===== config.mk =====
export PLATFORM = asap7
export DESIGN_NAME = uart_rx_buffer_ctrl_flat
export DESIGN_NICKNAME = d
export VERILOG_FILES = /design/src/rtl/uart_rx_buffer_ctrl_if.sv /design/src/rtl/uart_rx_buffer_ctrl.sv /design/src/flat_wrapper.sv
export SDC_FILE = /design/constraint.sdc
export NUM_CORES = 1
export LEC_CHECK = 0
export BUFFER_PORTS_ARGS = -buffer_cell BUFx2_ASAP7_75t_R
export CORE_MARGIN = 0.75
export CORE_UTILIZATION = 44
export CORNER = BC
export DETAILED_ROUTE_END_ITERATION = 12
export PLACE_DENSITY = 0.66
export SYNTH_ARGS = -nofsm -noshare
export SYNTH_HDL_FRONTEND = slang
export SYNTH_SLANG_ARGS = --single-unit

===== constraint.sdc =====
# times in ps, capacitances in fF
create_clock -name clock_i -period 400 [get_ports clock_i]
set_input_delay 80 -clock clock_i [delete_from_list [all_inputs] [get_ports clock_i]]
set_output_delay 80 -clock clock_i [all_outputs]
set_load 1 [all_outputs]

===== src/rtl/uart_rx_buffer_ctrl_if.sv =====
// uart_rx_buffer_ctrl_if: receiver-side and consumer-side signals of the UART RX buffer.
interface uart_rx_buffer_ctrl_if #(
    parameter int WIDTH = 8,
    parameter int DEPTH = 16,
    parameter int OVR_W = 8
);
    logic                   rx_ready;
    logic [WIDTH-1:0]       rx_data;
    logic                   rx_can_receive;
    logic                   clear;
    logic                   out_valid;
    logic                   out_ready;
    logic [WIDTH-1:0]       out_data;
    logic [$clog2(DEPTH):0] level;
    logic [OVR_W-1:0]       overrun_count;
    logic                   idle_flag;
    modport master (
        output rx_ready, rx_data, clear, out_ready,
        input  rx_can_receive, out_valid, out_data, level, overrun_count, idle_flag
    );
    modport slave (
        input  rx_ready, rx_data, clear, out_ready,
        output rx_can_receive, out_valid, out_data, level, overrun_count, idle_flag
    );
endinterface


===== src/rtl/uart_rx_buffer_ctrl.sv =====
// uart_rx_buffer_ctrl: flow-controlled show-ahead FIFO behind a UART receiver, with
// saturating overrun count and an idle-with-data flag used as a frame delimiter.
module uart_rx_buffer_ctrl #(
    parameter int WIDTH         = 8,
    parameter int DEPTH         = 16,
    parameter int TIMEOUT_TICKS = 1000,
    parameter int OVR_W         = 8
) (
    input logic                     clock_i,
    input logic                     resetn_i,
    uart_rx_buffer_ctrl_if.slave    bus
);
    localparam int AW = $clog2(DEPTH);
    localparam int LW = AW + 1;
    localparam int CW = $clog2(TIMEOUT_TICKS + 1);

    logic [WIDTH-1:0] mem_q [DEPTH];
    logic [AW-1:0]    wr_ptr_q, wr_ptr_d, rd_ptr_q, rd_ptr_d;
    logic [LW-1:0]    level_q, level_d;
    logic [OVR_W-1:0] ovr_q, ovr_d;
    logic [CW-1:0]    cnt_q, cnt_d;
    logic             idle_q, idle_d;
    logic             push, pop, drop, wr_en, quiet;

    always_comb begin
        push     = bus.rx_ready && !bus.clear;
        pop      = (level_q != '0) && bus.out_ready && !bus.clear;
        drop     = push && !pop && (level_q == LW'(DEPTH));
        wr_en    = push && !drop;
        wr_ptr_d = bus.clear ? '0 : wr_ptr_q + AW'(wr_en);
        rd_ptr_d = bus.clear ? '0 : rd_ptr_q + AW'(pop);
        level_d  = bus.clear ? '0 : level_q + LW'(wr_en) - LW'(pop);
        ovr_d    = bus.clear ? '0 : ovr_q + OVR_W'(drop && (ovr_q != '1));
        // Any push, a drained FIFO or a flush restarts the idle measurement.
        quiet    = bus.clear || push || (level_d == '0);
        cnt_d    = quiet ? '0 : cnt_q + CW'(cnt_q < CW'(TIMEOUT_TICKS));
        idle_d   = quiet ? 1'b0 : (idle_q || (cnt_q == CW'(TIMEOUT_TICKS)));
    end

    always_ff @(posedge clock_i or negedge resetn_i) begin
        if (!resetn_i) begin
            wr_ptr_q <= '0;
            rd_ptr_q <= '0;
            level_q  <= '0;
            ovr_q    <= '0;
            cnt_q    <= '0;
            idle_q   <= 1'b0;
        end else begin
            wr_ptr_q <= wr_ptr_d;
            rd_ptr_q <= rd_ptr_d;
            level_q  <= level_d;
            ovr_q    <= ovr_d;
            cnt_q    <= cnt_d;
            idle_q   <= idle_d;
        end
    end

    always_ff @(posedge clock_i) begin
        if (wr_en) mem_q[wr_ptr_q] <= bus.rx_data;
    end

    // One slot stays reserved for a word already in flight when permission drops.
    assign bus.rx_can_receive = (level_q < LW'(DEPTH - 1)) && !bus.clear;
    assign bus.out_valid      = (level_q != '0);
    assign bus.out_data       = mem_q[rd_ptr_q];
    assign bus.level          = level_q;
    assign bus.overrun_count  = ovr_q;
    assign bus.idle_flag      = idle_q;
endmodule


===== src/flat_wrapper.sv =====
// flat-port wrapper written by rule: the top's interface ports become plain ports
module uart_rx_buffer_ctrl_flat 
#(
    parameter int WIDTH         = 8,
    parameter int DEPTH         = 16,
    parameter int TIMEOUT_TICKS = 1000,
    parameter int OVR_W         = 8
)
  (clock_i, resetn_i, bus_rx_ready, bus_rx_data, bus_clear, bus_out_ready, bus_rx_can_receive, bus_out_valid, bus_out_data, bus_level, bus_overrun_count, bus_idle_flag);
  uart_rx_buffer_ctrl_if #(.WIDTH(WIDTH), .DEPTH(DEPTH), .OVR_W(OVR_W)) bus_i ();
  input logic clock_i;
  input logic resetn_i;
  input wire logic [$bits(bus_i.rx_ready)-1:0] bus_rx_ready;
  input wire logic [$bits(bus_i.rx_data)-1:0] bus_rx_data;
  input wire logic [$bits(bus_i.clear)-1:0] bus_clear;
  input wire logic [$bits(bus_i.out_ready)-1:0] bus_out_ready;
  output wire logic [$bits(bus_i.rx_can_receive)-1:0] bus_rx_can_receive;
  output wire logic [$bits(bus_i.out_valid)-1:0] bus_out_valid;
  output wire logic [$bits(bus_i.out_data)-1:0] bus_out_data;
  output wire logic [$bits(bus_i.level)-1:0] bus_level;
  output wire logic [$bits(bus_i.overrun_count)-1:0] bus_overrun_count;
  output wire logic [$bits(bus_i.idle_flag)-1:0] bus_idle_flag;
  assign bus_i.rx_ready = bus_rx_ready;
  assign bus_i.rx_data = bus_rx_data;
  assign bus_i.clear = bus_clear;
  assign bus_i.out_ready = bus_out_ready;
  assign bus_rx_can_receive = bus_i.rx_can_receive;
  assign bus_out_valid = bus_i.out_valid;
  assign bus_out_data = bus_i.out_data;
  assign bus_level = bus_i.level;
  assign bus_overrun_count = bus_i.overrun_count;
  assign bus_idle_flag = bus_i.idle_flag;
  uart_rx_buffer_ctrl #(.WIDTH(WIDTH), .DEPTH(DEPTH), .TIMEOUT_TICKS(TIMEOUT_TICKS), .OVR_W(OVR_W)) u_core (.clock_i(clock_i), .resetn_i(resetn_i), .bus(bus_i));
endmodule

==> run_results.csv, run 1 <==
group,metric,value,unit
setup_path,critPathLaunchType,"flop",
sta,rsz0062_at_grt,"false",
sta,tns,0,ps
global_routing,gr-max-usage-layer,"M2",
clock_tree,cts_max_path_buffers,2,
sta,min_period,388,ps
synthesis,synth_cells,922,
synthesis,seq_area_frac_synth,0.419,
floorplan,die_y,17.9,microns
cells_and_area,syn_to_final_growth,6.50,%
detailed_routing,avgViaCountPerCell,7.35,
synthesis,avgSynthCellArea,0.128,sq um
synthesis,ys_seq_elements,160,
setup_path,path_class,"reg2out",
flow_run,drv_cap,0,
detailed_routing,drtAntennaViolNets,0,
cells_and_area,layout-drive-gt1-share,0.249,
floorplan,fp-row-count,60,
clock_tree,cts_resized,0,
power,power.leakage,0.0774,uW
setup_path,worst-endpoint-arrival,308,ps
global_routing,grt.m3_usage,0.160,
floorplan,start_util,0.445,
cells_and_area,diodes,0,
place,placed_cell_area,120,sq um
global_routing,use_m4,0.0225,
global_routing,grt_pass1_vias,6856,
detailed_routing,wl_per_cell,2.05,microns
sta,final_max_slew_viol_count,0,
sta,setup_viol,0,
detailed_routing,drc_errors,0,
clock_tree,numClockSinks,160,
clock_tree,cts_buffers,17,
power,peakVddDrop,0.00486,V
cells_and_area,fin_nets,951,
status,status,"complete, no violations",
detailed_routing,dr.pass1.iters,3,
clock_tree,clk_latency,64,ps
synthesis,yosysWarnings,1,
detailed_routing,drt_wl_total,2190,microns
synthesis,yosysUniqueCellTypes,34,
hold_path,hold_class,"in2async",
clock_tree,clk_pin_slew,13,ps
setup_path,cp-end-kind,"output pin",
place,place_congestion,0.535,
sta,tightest_slew,144,ps
detailed_routing,num_vias,7864,
place,dp_hpwl,1380,microns
floorplan,io-pin-count,37,
synthesis,synth_area,118,sq um
floorplan,dieArea,319,sq um
clock_tree,cts_tree,"done",
sta,whs,31.2,ps
setup_path,required,320,ps
cells_and_area,final_cell_area,126,sq um
synthesis,async_flop_share,0.200,
setup_path,rr_startpoint,"u_core.bus.level[3]",
setup_path,crit_fanout,50,
global_routing,grtUsagem2,0.217,
setup_path,crit_start,"u_core.rd_ptr_q[0]",
global_routing,grt_max_degree,60,
clock_tree,cts_root_buffer,"BUFx4",
place,io_buffers,36,
sta,fmax,2.58,GHz
floorplan,core,265,sq um
global_routing,grt_pass1_wl,3480,microns
sta,relSlewSlack,0.551,
sta,clock_skew,5.38,ps
global_routing,grt-ovfl-total,0,
power,powerDensity,14600,nW/um^2
sta,hold_violations,0,
clock_tree,postCtsSetupBuffers,0,
sta,finalCritPeriodShare,0.970,
detailed_routing,drtIter0Drc,164,
clock_tree,hold_buffers,0,
floorplan,fp.dieW,17.9,microns
clock_tree,h-tree-depth,4,
global_routing,grt_usage,0.0846,
synthesis,ys.flop_type,"DFFHQNx1",
-- final cells by class --
class | instances | area (sq um)
clock inverters | 8 | 0.744
fillers | 1394 | 139
inverters | 91 | 3.98
multi-input cells | 588 | 57.8
clock buffers | 24 | 5.22
well taps | 120 | 3.50
flip-flops and latches | 160 | 49.5
repair buffers | 47 | 3.59
tie cells | 32 | 1.40
-- cell usage in the layout (no fill, tap or decap), drive strengths merged, types with 9 or more instances in the layout --
cell type  synthesis  final
TIEHI              1     32
INV               91     99
OAI21             15     15
NAND2             89     89
OR2               12     12
AND5               9      9
BUF               82     71
OA211             71     71
OR3               27     27
DFFASRHQN         32     32
XNOR2             13     13
OR4                9      9
DFFHQN           128    128
NOR2             107    107
AND3              23     23
AO21             132    132
OA21              39     39
AND2              14     14
-- layer usage --
layer	part of all wire	wire [microns]
M6	0	0
M7	0	0
M5	0.011	25
M3	0.47	1030
M4	0.064	141
M2	0.45	992
-- power breakdown --
| group | total, uW | internal [uW] | switching [uW] |
|---|---|---|---|
| registers | 712 | 661 | 51.1 |
| clock network | 635 | 382 | 252 |
| logic | 489 | 250 | 239 |
-- synthesized netlist by cell type (2+ instances only) --
cell type | number | area [sq um]
AND5x2 | 3 | 0.875
OA211x2 | 71 | 8.28
NOR2x1 | 107 | 9.36
AO21x1 | 131 | 11.5
OR4x1 | 8 | 0.816
XNOR2x2 | 13 | 2.08
AND2x2 | 14 | 1.22
OAI21x1 | 15 | 1.75
DFFHQNx1 | 128 | 37.3
AOI21x1 | 3 | 0.350
AND3x1 | 23 | 2.01
OR5x1 | 7 | 0.816
OA21x2 | 39 | 3.98
NOR3x1 | 2 | 0.321
OR3x1 | 27 | 2.36
BUFx4f | 8 | 0.933
NAND2x1 | 89 | 7.79
AND4x1 | 8 | 0.816
DFFASRHQNx1 | 32 | 12.1
NAND3x1 | 2 | 0.321
BUFx3 | 8 | 0.700
INVx1 | 91 | 3.98
BUFx6f | 4 | 0.583
AND5x1 | 6 | 0.700
OR2x2 | 12 | 1.05
XOR2x2 | 2 | 0.321
BUFx2 | 62 | 4.52
-- sequential cells by signal (all words and copies together) (netlist names) --
name / cells
u_core.wr_ptr_q: 4
u_core.bus.overrun_count: 8
u_core.bus.idle_flag: 1
u_core.cnt_q: 10
u_core.mem_q: 128
u_core.rd_ptr_q: 4
u_core.bus.level: 5
-- kinds of logic (layout without fill, tap and decap cells) --
family,after synthesis,in the layout,synth area share
AOI/OAI and AO/OA,263,263,0.225
xor gates and xnor gates,15,15,0.0204
adders and majority gates,1,1,0.00173
buffers and inverters,173,170,0.0908
DFF,160,160,0.419
other,1,32,0.000371
and+or+nand+nor,309,309,0.242
-- final timing paths --
kind,to,slack (ps),cells after the start
max,bus_out_data[6],12,6
min,u_core.bus.overrun_count[3],31,1
max reg2reg,u_core.cnt_q[9],42,10
min reg2reg,u_core.mem_q[13][2],45,2
max in group asynchronous,u_core.bus.idle_flag,337,1
min in group clock_i,u_core.bus.level[1],35,2
-- stage by stage --
step                worst slack, ps  std cells   util  total power, uW
detailed placement             10.4       1038  0.451             1220
CTS                            23.1       1070  0.474             1840
global placement               16.1       1038  0.451             1220
floorplan                      37.5        953      -             1160
finish                         11.9       1070  0.474             1840
global route                   12.9       1070  0.474             1890
-- worst max-delay path, cell delays in order, from the launching register on --
cell	delay (ps)
DFFASRHQNx1	50
BUFx3	43
OA211x2	59
OR3x1	21
AND3x1	13
AO21x1	15
BUFx2	14
Note: power is estimated with default switching activity, not from simulation.
==> run 2: changes to the inputs <==
Settings changed: SETUP_SLACK_MARGIN set to 50.0.
==> run_results.csv, run 2 (synthesized netlist as in run 1, its figures left out) <==
group,metric,value,unit
cells_and_area,diodes,0,
setup_path,crit_fanout,29,
global_routing,grt_usage,0.0838,
power,peakVddDrop,0.00531,V
floorplan,core,265,sq um
setup_path,cpMaxStageDelayCell,"DFFASRHQNx1",
clock_tree,clk_latency,63,ps
setup_path,crit_top_cell,"AO21x1",
clock_tree,h-tree-depth,4,
clock_tree,cts_tree,"done",
clock_tree,cts_root_buffer,"BUFx4",
cells_and_area,fin_cells,1080,
sta,tns,0,ps
setup_path,critPathLaunchType,"flop",
detailed_routing,m2Wirelength,1010,microns
setup_path,worstPathCellList,"BUFx5 > NAND2x1 > OA211x2 > AO21x1 > AO21x1 > AO21x1 > BUFx2",
detailed_routing,num_vias,7878,
global_routing,grt_max_degree,60,
clock_tree,clk_pin_slew,12,ps
power,powerDensity,14700,nW/um^2
setup_path,slowest_delay,57,ps
global_routing,grt_pass1_wl,3450,microns
sta,final_max_slew_viol_count,0,
sta,setup_viol,0,
sta,tightest_slew,131,ps
setup_path,worst-path-buf-inv,2,
cells_and_area,layout-drive-gt1-share,0.260,
cells_and_area,n_fill_cell,1362,
sta,rsz0062_at_grt,"true",
setup_path,cp-end-kind,"output pin",
sta,min_period,347,ps
place,dp_hpwl,1380,microns
floorplan,io-pin-count,37,
cells_and_area,final_common_cell,"AO21x1",
place,dp_slack,19.4,ps
detailed_routing,wl_per_cell,2.07,microns
hold_path,hold_class,"in2reg",
sta,relSlewSlack,0.590,
floorplan,start_util,0.445,
clock_tree,cts_max_path_buffers,2,
detailed_routing,dr.pass1.iters,4,
clock_tree,cts_buffers,17,
setup_path,path_class,"reg2out",
power,power.leakage,0.0805,uW
place,placed_cells,1040,
clock_tree,hold_buffers,0,
sta,fmax,2.88,GHz
cells_and_area,largest_register_ff_count,128,
cells_and_area,mostFrequentLayoutCells,"AO21x1, DFFHQNx1, NOR2x1",
sta,hold_violations,0,
detailed_routing,drtAntennaViolNets,0,
status,status,"complete, no violations",
sta,fin_ws,52.8,ps
detailed_routing,drt_wl_total,2230,microns
floorplan,dieArea,319,sq um
detailed_routing,wl_m4,163,microns
place,io_buffers,36,
cells_and_area,fin_nets,962,
sta,clock_skew,4.58,ps
flow_run,drv_cap,0,
floorplan,fp.dieW,17.9,microns
sta,finalCritPeriodShare,0.868,
cells_and_area,syn_to_final_growth,8.00,%
detailed_routing,routed.top_layer,"M5",
floorplan,die_y,17.9,microns
floorplan,fp-row-count,60,
sta,whs,32.2,ps
detailed_routing,dr_wl_m3,1040,microns
detailed_routing,avgViaCountPerCell,7.29,
power,finalPower,1870,uW
detailed_routing,drtIter0Drc,106,
setup_path,worst-endpoint-arrival,267,ps
detailed_routing,drc_errors,0,
setup_path,critPathTopFamily,"compound AO/OA/AOI/OAI gates",
cells_and_area,regMostFlops,"u_core.mem_q",
global_routing,grt-ovfl-total,0,
clock_tree,numClockSinks,160,
setup_path,required,320,ps
global_routing,grt_pass1_vias,6848,
place,place_congestion,0.544,
## run 2: changes by cell type in the layout (fill, tap and decap cells not counted), moves of 2 or more
cell / change
BUFx6f: +6
INVx5: -2
BUFx3: +2
INVx1: -2
## run 2: worst reg2reg max path, stage by stage, from the launching register on
cell         delay [ps]
DFFASRHQNx1          58
AND5x1               27
OR3x1                25
OR2x2                23
AOI21x1              12
FAx1                 25
OR4x1                36
OA211x2              30
AO21x2               19
OR5x2                46
OA221x2              36
## run 2: cell type report
type	instances	area [sq um]	share of cell area
Multi-Input combinational cell	588	57.8	0.453
Sequential cell	160	49.5	0.388
Clock buffer	23	5.42	0.0426
Timing Repair Buffer	58	5.09	0.0399
Inverter	91	4.04	0.0317
Tap cell	120	3.50	0.0275
Tie cell	32	1.40	0.0110
Clock inverter	8	0.729	0.00572
## run 2: layer usage
metal | track usage | vias to the layer above
M1 | - | 3094
M4 | 0.0232 | 27
M2 | 0.220 | 4427
M3 | 0.155 | 330
M6 | 0 | 0
M7 | 0 | -
M5 | 0.0140 | 0
## run 2: per-stage QoR
step | util | area, sq um
CTS | 0.478 | 127
global placement | 0.453 | 120
detailed placement | 0.453 | 120
global route | 0.481 | 127
floorplan | - | 119
finish | 0.481 | 127
## run 2: power by group
part           switching, uW  total, uW  leakage, uW  internal (uW)
clock                    251        652      0.00586            402
sequential              50.9        712       0.0203            661
combinational            242        506       0.0543            264
## run 2: path summary, 6_finish.rpt
check | from | to | slack [ps] | cells past startpoint
worst min register to register | u_core.mem_q[9][2] | u_core.mem_q[9][2] | 45 | 2
max in group asynchronous | resetn_i | u_core.cnt_q[6] | 338 | 1
worst min-delay path | bus_clear | u_core.bus.overrun_count[7] | 32 | 2
min in group asynchronous | resetn_i | u_core.bus.overrun_count[2] | 35 | 1
worst max register to register | u_core.bus.level[3] | u_core.cnt_q[9] | 60 | 10
worst max-delay path | u_core.rd_ptr_q[1] | bus_out_data[2] | 53 | 7
## run 2: repair_timing
item                       in CTS  in global routing
cloned                          0                  2
setup endpoints to repair      19                 15
pin swaps                       0                  2
setup buffers                   4                  3
resized for setup               6                  9
==> run 3: changes to the inputs <==
Settings changed: CORE_UTILIZATION 44 to 55, MAX_ROUTING_LAYER set to M5, PLACE_DENSITY 0.66 to 0.78.
==> run_results.csv, run 3 (synthesized netlist as in run 1, its figures left out) <==
group,metric,value,unit
global_routing,grt-ovfl-total,0,
setup_path,critPathLaunchType,"flop",
cells_and_area,regMostFlops,"u_core.mem_q",
power,p_clk_frac,0.321,
sta,clock_skew,4.84,ps
sta,hold_violations,0,
setup_path,rr_startpoint,"u_core.bus.level[1]",
power,powerDensity,14200,nW/um^2
detailed_routing,num_vias,7802,
setup_path,slowest_delay,53,ps
setup_path,crit_start,"u_core.rd_ptr_q[1]",
sta,fmax,2.80,GHz
sta,setup_viol,0,
detailed_routing,dr.pass1.iters,4,
hold_path,hold_class,"in2async",
sta,relSlewSlack,0.593,
detailed_routing,avgViaCountPerCell,7.34,
detailed_routing,wl_per_cell,1.99,microns
detailed_routing,drt_wl_total,2110,microns
global_routing,grt_pass1_wl,3360,microns
setup_path,r2r_cells,10,
power,power.leakage,0.0787,uW
floorplan,core,213,sq um
clock_tree,hold_buffers,0,
clock_tree,h-tree-depth,4,
setup_path,timing.rr.end,"u_core.cnt_q[9]",
clock_tree,numClockSinks,160,
floorplan,dieArea,261,sq um
flow_run,drv_cap,0,
floorplan,io-pin-count,37,
sta,final_max_slew_viol_count,0,
clock_tree,cts_root_buffer,"BUFx4",
detailed_routing,drtAntennaViolNets,0,
cells_and_area,syn_to_final_growth,6.55,%
cells_and_area,n_fill_cell,1139,
clock_tree,clk_pin_slew,15,ps
floorplan,fp.dieW,16.1,microns
cells_and_area,largest_register_ff_count,128,
power,power_switching,541,uW
setup_path,worstPathCellList,"BUFx10 > OA211x2 > OR3x1 > AND3x1 > AO21x1 > BUFx2",
setup_path,rrSetupSlack,68,ps
setup_path,required,320,ps
place,io_buffers,36,
sta,min_period,357,ps
cells_and_area,final_util,0.589,
clock_tree,clk_latency,64,ps
power,p_int,1250,uW
detailed_routing,drc_errors,0,
power,power_frac_comb,0.281,
setup_path,crit_fanout,59,
cells_and_area,fin_nets,956,
setup_path,worst-endpoint-arrival,277,ps
status,status,"complete, no violations",
place,dp_hpwl,1350,microns
setup_path,path_class,"reg2out",
global_routing,grt_pass1_vias,7030,
power,seqPwrFrac,0.398,
cells_and_area,final_common_cell,"AO21x1",
cells_and_area,layout-drive-gt1-share,0.257,
setup_path,endpoint,"bus_out_data[3]",
clock_tree,cts_max_path_buffers,2,
power,peakVddDrop,0.00389,V
floorplan,fp-row-count,54,
detailed_routing,drtIter0Drc,227,
setup_path,cp-end-kind,"output pin",
global_routing,grt_usage,0.130,
setup_path,cpMaxStageDelayCell,"DFFASRHQNx1",
clock_tree,cts_buffers,17,
power,p_sw_frac,0.303,
sta,tns,0,ps
place,place_congestion,0.571,
sta,rsz0062_at_grt,"false",
sta,finalCritPeriodShare,0.893,
cells_and_area,diodes,0,
floorplan,die_y,16.1,microns
clock_tree,cts_tree,"done",
sta,tightest_slew,130,ps
cells_and_area,mostFrequentLayoutCells,"AO21x1, DFFHQNx1, NOR2x1",
floorplan,start_util,0.553,
global_routing,grt_max_degree,67,
[run 3: cell count changes in the layout (fill, tap and decap cells not counted), moves of 2 or more]
cell / before / now
BUFx24: 4 / 1
BUFx4f: 0 / 2
BUFx6f: 6 / 2
INVx5: 2 / 7
INVx6: 2 / 0
BUFx3: 13 / 11
[run 3: power by group through the flow]
stage / sequential, uW / combinational, uW / clock [uW]
detailed placement: 732 / 484 / 0
global placement: 731 / 480 / 0
finish: 712 / 502 / 574
global route: 715 / 526 / 595
CTS: 712 / 493 / 576
floorplan: 724 / 441 / 0
[run 3: worst min-delay path by stage]
stage,cells past startpoint,start,endpoint
after floorplan,1,u_core.bus.overrun_count[7],u_core.bus.overrun_count[7]
after global placement,2,u_core.mem_q[15][6],u_core.mem_q[15][6]
after detailed placement,2,u_core.mem_q[15][3],u_core.mem_q[15][3]
after CTS,1,resetn_i,u_core.cnt_q[1]
after global routing,1,resetn_i,u_core.cnt_q[1]
final,1,resetn_i,u_core.bus.level[3]
[run 3: final cells by class]
cell class / count / area (sq um) / share of cell area
tap: 108 / 3.15 / 0.0251
multi-input combinational: 588 / 57.8 / 0.460
sequential: 160 / 49.5 / 0.393
inverter: 91 / 4.02 / 0.0320
tie: 32 / 1.40 / 0.0111
clock buffer: 23 / 4.46 / 0.0355
timing repair buffer: 52 / 4.58 / 0.0364
clock inverter: 9 / 0.860 / 0.00684
[run 3: through the flow]
| stage | std cells | area (sq um) | power (uW) | setup slack [ps] | hold slack (ps) |
|---|---|---|---|---|---|
| CTS | 1061 | 125 | 1780 | 51.1 | 33.0 |
| floorplan | 953 | 119 | 1170 | 50.2 | 43.2 |
| global placement | 1026 | 119 | 1210 | 24.6 | 44.6 |
| global route | 1063 | 126 | 1840 | 39.4 | 29.3 |
| detailed placement | 1026 | 119 | 1220 | 20.3 | 44.7 |
| finish | 1063 | 126 | 1790 | 42.9 | 29.6 |
[run 3: worst max-delay path, delay by kind of cell, from the launching register on]
family	cells	cell delay, ps
AOI/OAI and AO/OA	2	61
buffers and inverters	2	46
DFF	1	53
and+or+nand+nor	2	36
[run 3: layer usage]
metal,up-vias,global-route usage,wire length [microns],part of all wire
M7,-,-,0,0
M6,0,-,0,0
M5,0,0.0213,34,0.016
M4,37,0.0236,195,0.092
M3,419,0.194,1010,0.48
M2,4263,0.249,869,0.41
M1,3083,-,-,-
[run 3: timing repair]
item | CTS | global route
cloned | 0 | 1
setup buffers | 3 | 1
pin swaps | 0 | 2
setup endpoints to repair | 10 | 13
resized for setup | 8 | 7
